### config.mk
export PLATFORM = asap7
export DESIGN_NAME = ram_rw_arbiter
export DESIGN_NICKNAME = d
export VERILOG_FILES = /design/src/rtl/ram_rw_arbiter.sv
export SDC_FILE = /design/constraint.sdc
export NUM_CORES = 1
export LEC_CHECK = 0
export ABC_AREA = 1
export BUFFER_PORTS_ARGS = -buffer_cell BUFx2_ASAP7_75t_R
export CORE_MARGIN = 0.5
export CORE_UTILIZATION = 53
export CORNER = BC
export CTS_CLUSTER_DIAMETER = 40
export DETAILED_ROUTE_END_ITERATION = 10
export GPL_ROUTABILITY_DRIVEN = 1
export PLACE_DENSITY_LB_ADDON = 0.15
export SLEW_MARGIN = 0
export SYNTH_ARGS = -nofsm -noshare
export SYNTH_HDL_FRONTEND = slang
export SYNTH_SLANG_ARGS = --single-unit
### constraint.sdc
# times in ps, capacitances in fF
create_clock -name clk -period 520 [get_ports clk]
set_clock_uncertainty 20 [all_clocks]
set_input_delay 104 -clock clk [delete_from_list [all_inputs] [get_ports clk]]
set_output_delay 104 -clock clk [all_outputs]
set_load 1 [all_outputs]
### src/rtl/ram_rw_arbiter.sv
`default_nettype none
// ============================================================================
// Module : ram_rw_arbiter
// Round-robin front-end mapping NUM_CH ram_rw requesters onto one RAMHelper port.
// Revision: 1.0
// ============================================================================
module ram_rw_arbiter #(
   parameter int                NUM_CH    = 2,
   parameter int                DATA_W    = 64,
   parameter int                ADDR_W    = 64,
   parameter int                IDX_W     = 16,
   parameter logic [ADDR_W-1:0] BASE_ADDR = ADDR_W'(64'h8000_0000),
   parameter int                LATENCY   = 1
) (
   input  logic                       clk,
   input  logic                       rst_n,
   input  logic [NUM_CH-1:0]          ch_cen_i,
   input  logic [NUM_CH-1:0]          ch_wen_i,
   input  logic [NUM_CH*ADDR_W-1:0]   ch_addr_i,
   input  logic [NUM_CH*DATA_W-1:0]   ch_wdata_i,
   input  logic [NUM_CH*DATA_W/8-1:0] ch_wmask_i,
   input  logic [NUM_CH*3-1:0]        ch_size_i,
   output logic [NUM_CH-1:0]          ch_ready_o,
   output logic [NUM_CH-1:0]          ch_err_o,
   output logic [NUM_CH*DATA_W-1:0]   ch_rdata_o,
   output logic                       mem_en_o,
   output logic                       mem_wen_o,
   output logic [IDX_W-1:0]           mem_ridx_o,
   output logic [IDX_W-1:0]           mem_widx_o,
   output logic [DATA_W-1:0]          mem_wdata_o,
   output logic [DATA_W-1:0]          mem_wmask_o,
   input  logic [DATA_W-1:0]          mem_rdata_i,
   output logic                       busy_o
);

   localparam int BW   = DATA_W / 8;
   localparam int SH   = $clog2(BW);
   localparam int CH_W = (NUM_CH > 1) ? $clog2(NUM_CH) : 1;

   typedef enum logic [1:0] {
      S_IDLE  = 2'd0,
      S_ISSUE = 2'd1,
      S_WAIT  = 2'd2,
      S_RESP  = 2'd3
   } state_t;

   state_t                     state_q;
   logic [CH_W-1:0]            rr_q;
   logic [CH_W-1:0]            ch_q;
   logic                       wen_q;
   logic                       err_q;
   logic [2:0]                 cnt_q;
   logic [DATA_W-1:0]          resp_q;
   logic [NUM_CH*DATA_W-1:0]   rdata_q;
   logic [NUM_CH-1:0]          ready_q;
   logic [NUM_CH-1:0]          cherr_q;
   logic                       mem_en_q;
   logic                       mem_wen_q;
   logic [IDX_W-1:0]           idx_q;
   logic [DATA_W-1:0]          wdata_q;
   logic [DATA_W-1:0]          wmask_q;

   logic                       gnt_vld_d;
   logic [CH_W-1:0]            gnt_d;
   logic [ADDR_W-1:0]          sel_addr_d;
   logic [2:0]                 sel_size_d;
   logic                       sel_wen_d;
   logic [DATA_W-1:0]          sel_wdata_d;
   logic [BW-1:0]              sel_bmask_d;
   logic [ADDR_W-1:0]          off_d;
   logic [ADDR_W-1:0]          word_d;
   logic [ADDR_W-1:0]          align_d;
   logic                       err_d;
   logic [DATA_W-1:0]          wmask_d;
   logic [DATA_W-1:0]          rd_val_d;

   // First requesting channel at or above the round-robin pointer, wrapping.
   always_comb begin
      gnt_vld_d = 1'b0;
      gnt_d     = '0;
      for (int i = 0; i < NUM_CH; i++) begin
         if (!gnt_vld_d && ch_cen_i[(int'(rr_q) + i) % NUM_CH]) begin
            gnt_vld_d = 1'b1;
            gnt_d     = CH_W'((int'(rr_q) + i) % NUM_CH);
         end
      end
   end

   always_comb begin
      sel_addr_d  = ch_addr_i[int'(gnt_d)*ADDR_W +: ADDR_W];
      sel_size_d  = ch_size_i[int'(gnt_d)*3 +: 3];
      sel_wen_d   = ch_wen_i[gnt_d];
      sel_wdata_d = ch_wdata_i[int'(gnt_d)*DATA_W +: DATA_W];
      sel_bmask_d = ch_wmask_i[int'(gnt_d)*BW +: BW];
      off_d       = sel_addr_d - BASE_ADDR;
      word_d      = off_d >> SH;
      align_d     = sel_addr_d & ~({ADDR_W{1'b1}} << sel_size_d);
      err_d       = (sel_addr_d < BASE_ADDR) || ((word_d >> IDX_W) != '0) ||
                    (sel_size_d > 3'(SH)) || (align_d != '0);
      wmask_d     = '0;
      for (int b = 0; b < BW; b++) begin
         wmask_d[8*b +: 8] = {8{sel_bmask_d[b]}};
      end
   end

   // A rejected read returns zero rather than whatever the memory drives.
   assign rd_val_d = err_q ? '0 : mem_rdata_i;

   always_ff @(posedge clk or negedge rst_n) begin
      if (!rst_n) begin
         state_q   <= S_IDLE;
         rr_q      <= '0;
         ch_q      <= '0;
         wen_q     <= 1'b0;
         err_q     <= 1'b0;
         cnt_q     <= '0;
         resp_q    <= '0;
         rdata_q   <= '0;
         ready_q   <= '0;
         cherr_q   <= '0;
         mem_en_q  <= 1'b0;
         mem_wen_q <= 1'b0;
         idx_q     <= '0;
         wdata_q   <= '0;
         wmask_q   <= '0;
      end else begin
         case (state_q)
            S_IDLE: begin
               if (gnt_vld_d) begin
                  ch_q      <= gnt_d;
                  wen_q     <= sel_wen_d;
                  err_q     <= err_d;
                  mem_en_q  <= ~err_d;
                  mem_wen_q <= ~err_d & sel_wen_d;
                  idx_q     <= word_d[IDX_W-1:0];
                  wdata_q   <= sel_wdata_d;
                  wmask_q   <= wmask_d;
                  state_q   <= S_ISSUE;
               end
            end
            S_ISSUE: begin
               mem_en_q  <= 1'b0;
               mem_wen_q <= 1'b0;
               idx_q     <= '0;
               wdata_q   <= '0;
               wmask_q   <= '0;
               if (!wen_q) resp_q <= rd_val_d;
               if (LATENCY > 1) begin
                  cnt_q   <= 3'(LATENCY - 2);
                  state_q <= S_WAIT;
               end else begin
                  // No wait stage: the response slice is loaded straight from memory.
                  ready_q[ch_q] <= 1'b1;
                  cherr_q[ch_q] <= err_q;
                  if (!wen_q) rdata_q[int'(ch_q)*DATA_W +: DATA_W] <= rd_val_d;
                  state_q <= S_RESP;
               end
            end
            S_WAIT: begin
               if (cnt_q == 3'd0) begin
                  ready_q[ch_q] <= 1'b1;
                  cherr_q[ch_q] <= err_q;
                  if (!wen_q) rdata_q[int'(ch_q)*DATA_W +: DATA_W] <= resp_q;
                  state_q <= S_RESP;
               end else begin
                  cnt_q <= cnt_q - 3'd1;
               end
            end
            S_RESP: begin
               ready_q <= '0;
               cherr_q <= '0;
               if (int'(ch_q) == NUM_CH - 1) rr_q <= '0;
               else                          rr_q <= ch_q + 1'b1;
               state_q <= S_IDLE;
            end
            default: state_q <= S_IDLE;
         endcase
      end
   end

   assign ch_ready_o  = ready_q;
   assign ch_err_o    = cherr_q;
   assign ch_rdata_o  = rdata_q;
   assign mem_en_o    = mem_en_q;
   assign mem_wen_o   = mem_wen_q;
   assign mem_ridx_o  = idx_q;
   assign mem_widx_o  = idx_q;
   assign mem_wdata_o = wdata_q;
   assign mem_wmask_o = wmask_q;
   assign busy_o      = (state_q != S_IDLE);

endmodule
`default_nettype wire

==> results.md <==
* Die ar. at 503 sq um
* Share of post-route cells with drive strength above 1 at 31.4%
* Tcrit/Tclk final at 75.3%
* Startpoint types: input pin
* Port Buf Inserts at 642
* GRT overflow at 0
* Asr flop ratio synth at 100%
* Worst EP arrival at 419 ps
* CTS max path bufs at 3
* Site Rows at 79
* Largest net degree at the start of global routing at 129
* WL M2 at 2000 um
* Final TNS setup at 0 ps
* Vias/cell at 6.93
* Syn_area_per_cell at 0.128 sq um
* VDD IR-drop max at 6.82 mV
* Slew headroom at 10.4%
* DP Area at 296 sq um
* Clock transition at path regs at 13 ps
* Cell leakage power at 156 nW
* Max-slew violations at 0
* Routed via count at 19,725
* # resized after CTS at 0
* GP Congestion at 0.615
* H-tree depth at 1
* Root buf cell: BUFx8
* Initial core utilization at 53.4%
* Routed length on M3 at 2820 um
* DR WL M4 at 878 um
* F_max at 2550 MHz
* Fillers at 2,491
* Overall die height at 22.4 um
* Core box area at 456 sq um
* Mapped Cells at 1,897
* Total track usage at 14.0%
* Count leader, synth: AO21x1
* Fin nets at 3,028
* Chip width at 22.4 um
* Post-DRT Antenna Nets at 0
* Post-synthesis sequential area ratio at 45.9%
* Final hold vios at 0
* Hold Path Class: reg2reg
* Vias in the first global route at 18,465
* Later-pin clock latency in the skew report at 65 ps
* #FFs+latches synth at 295
* Primary FF master, synth: DFFASRHQNx1
* Post-DP HPWL at 4470 um
* Yosys top cell by area: DFFASRHQNx1
* Setup CP Type: in2reg
* DR pass1 iterations at 4
* CP Capture Type: flip-flop
* Setup Buffers After CTS at 0
* Clk sinks at 295
* Final WS setup at 129 ps
* TritonCTS clock tree: built
* Placed Instances at 2,819
* Least-Margin Pin Slew at 287 ps
* Worst EP required at 548 ps
* Synth Cell Area at 244 sq um
* Total power at 0.00279 W
* Yosys warnings at 1
* RSZ-0062 raised after global routing: false
* Synth unique cells at 32
* Area share of the largest cell type after synthesis at 45.9%
* CTS Hold Bufs at 0
* Fin area at 302 sq um
* Status: finished, final reports clean
* Global-route wire length before repair at 9320 um
* Boundary Pins at 643
* Area growth from synthesis to layout at 24.0%
* Synth area leaders: DFFASRHQNx1, AO21x1, NOR2x1, INVx1, BUFx2
* Final Setup Violations at 0
* Maxcap violations at 0
* CTS Buf Count at 17
* Tmin final at 391 ps
* Synth top cells by count: AO21x1, INVx1, DFFASRHQNx1
* Initial DRC Count at 499
* Ant diodes at 0
* Drt wl/cell at 2.11 um
* Crit Path Max Fanout at 14
* Pwr Density at 9240 mW/mm^2
* DRC Markers at 0
* Total routed wirelength at 6020 um
* Non-filler instance count after layout at 2,846
* Pre-CTS setup slack at 68.1 ps
==> sequential cells by signal (all words and copies together) (netlist names) <==
register and cells:
ch_err_o 2, ch_q 1, ch_rdata_o 128, ch_ready_o 2, cnt_q 3, err_q 1, mem_en_o 1, mem_ridx_o 16
mem_wdata_o 64, mem_wen_o 1, mem_wmask_o 8, resp_q 64, rr_q 1, state_q 2, wen_q 1
==> through the flow <==
step	hold WS [ps]	utilization, %
after global placement	15.8	64.8
after global routing	18.0	66.2
after floorplan	14.9	-
after CTS	17.0	66.2
final	16.6	66.2
after detailed placement	16.9	64.8
==> metal layers <==
metal / vias to the layer above / share of wire, % / track usage (%)
M1: 7280 / - / -
M2: 10260 / 33 / 32.8
M3: 1762 / 47 / 27.4
M4: 413 / 15 / 5.15
M5: 6 / 5.3 / 4.16
M6: 4 / 0.083 / 0.125
M7: - / 0 / 0
==> layout by cell type (no fill, tap or decap), types with 2 or more instances in the layout <==
cell         instances
AND2x2               9
AND3x1             134
AND4x1               4
AO21x1             360
AO32x1              90
AOI21x1             11
BUFx12               2
BUFx16f             14
BUFx2              644
BUFx3               22
BUFx6f               7
BUFx8                5
DFFASRHQNx1        295
INVx1              331
INVx2                5
INVx4                2
NAND2x1             78
NAND2x2             22
NAND3x1             20
NAND3x2              2
NOR2x1             185
NOR2x2               9
NOR3x1               5
OA21x2               3
OAI21x1             27
OR2x2               90
OR4x1                4
TIEHIx1            295
XOR2x1               2
XOR2x2               3
==> power breakdown <==
| part | leakage, nW | internal (W) | switching [W] | total, W |
|---|---|---|---|---|
| logic | 120 | 0.000505 | 0.000840 | 0.00134 |
| registers | 30.0 | 0.000773 | 0.0000543 | 0.000828 |
| clock network | 6.09 | 0.000325 | 0.000293 | 0.000618 |
| total | 156 | 0.00160 | 0.00119 | 0.00279 |
==> critical path, cell delays in order <==
cell and delay (ps):
BUFx2 38, INVx11 14, AOI21x1 51, BUFx3 37, NAND2x2 10, NAND2x2 14, INVx1 9, NAND2x1 9
NOR2x1 11, AND2x2 20, NAND2x2 12, NOR2x1 12, AOI21x1 13, NOR3x1 19, NAND3x2 19, AND2x4 15
==> worst paths after layout <==
kind                             start        endpoint  slack [ps]  cells past startpoint
setup / recovery           ch_cen_i[1]           err_q         129                     16
hold / removal                cnt_q[1]        cnt_q[1]          17                      1
setup reg to reg                  rr_q           err_q         142                     15
hold reg to reg               cnt_q[1]        cnt_q[1]          17                      1
max in group asynchronous        rst_n  ch_rdata_o[66]         323                      2
min in group asynchronous        rst_n  ch_rdata_o[99]          26                      1
==> final cells by class <==
cell class / instances / area (sq um) / area share (%)
Sequential cell: 295 / 112 / 37.0
Multi-Input combinational cell: 1064 / 102 / 33.7
Timing Repair Buffer: 670 / 49.7 / 16.5
Inverter: 337 / 15.0 / 4.95
Tie cell: 295 / 12.9 / 4.27
Clock buffer: 24 / 6.05 / 2.00
Tap cell: 158 / 4.61 / 1.53
Clock inverter: 3 / 0.248 / 0.0821
==> logic make-up after synthesis <==
group                     synth area share [%]
AOI/OAI and AO/OA                         19.3
xor gates and xnor gates                 0.341
buffers and inverters                     12.4
DFF                                       45.9
other                                   0.0180
and+or+nand+nor                           22.0
(Power assumes the default switching activity.)
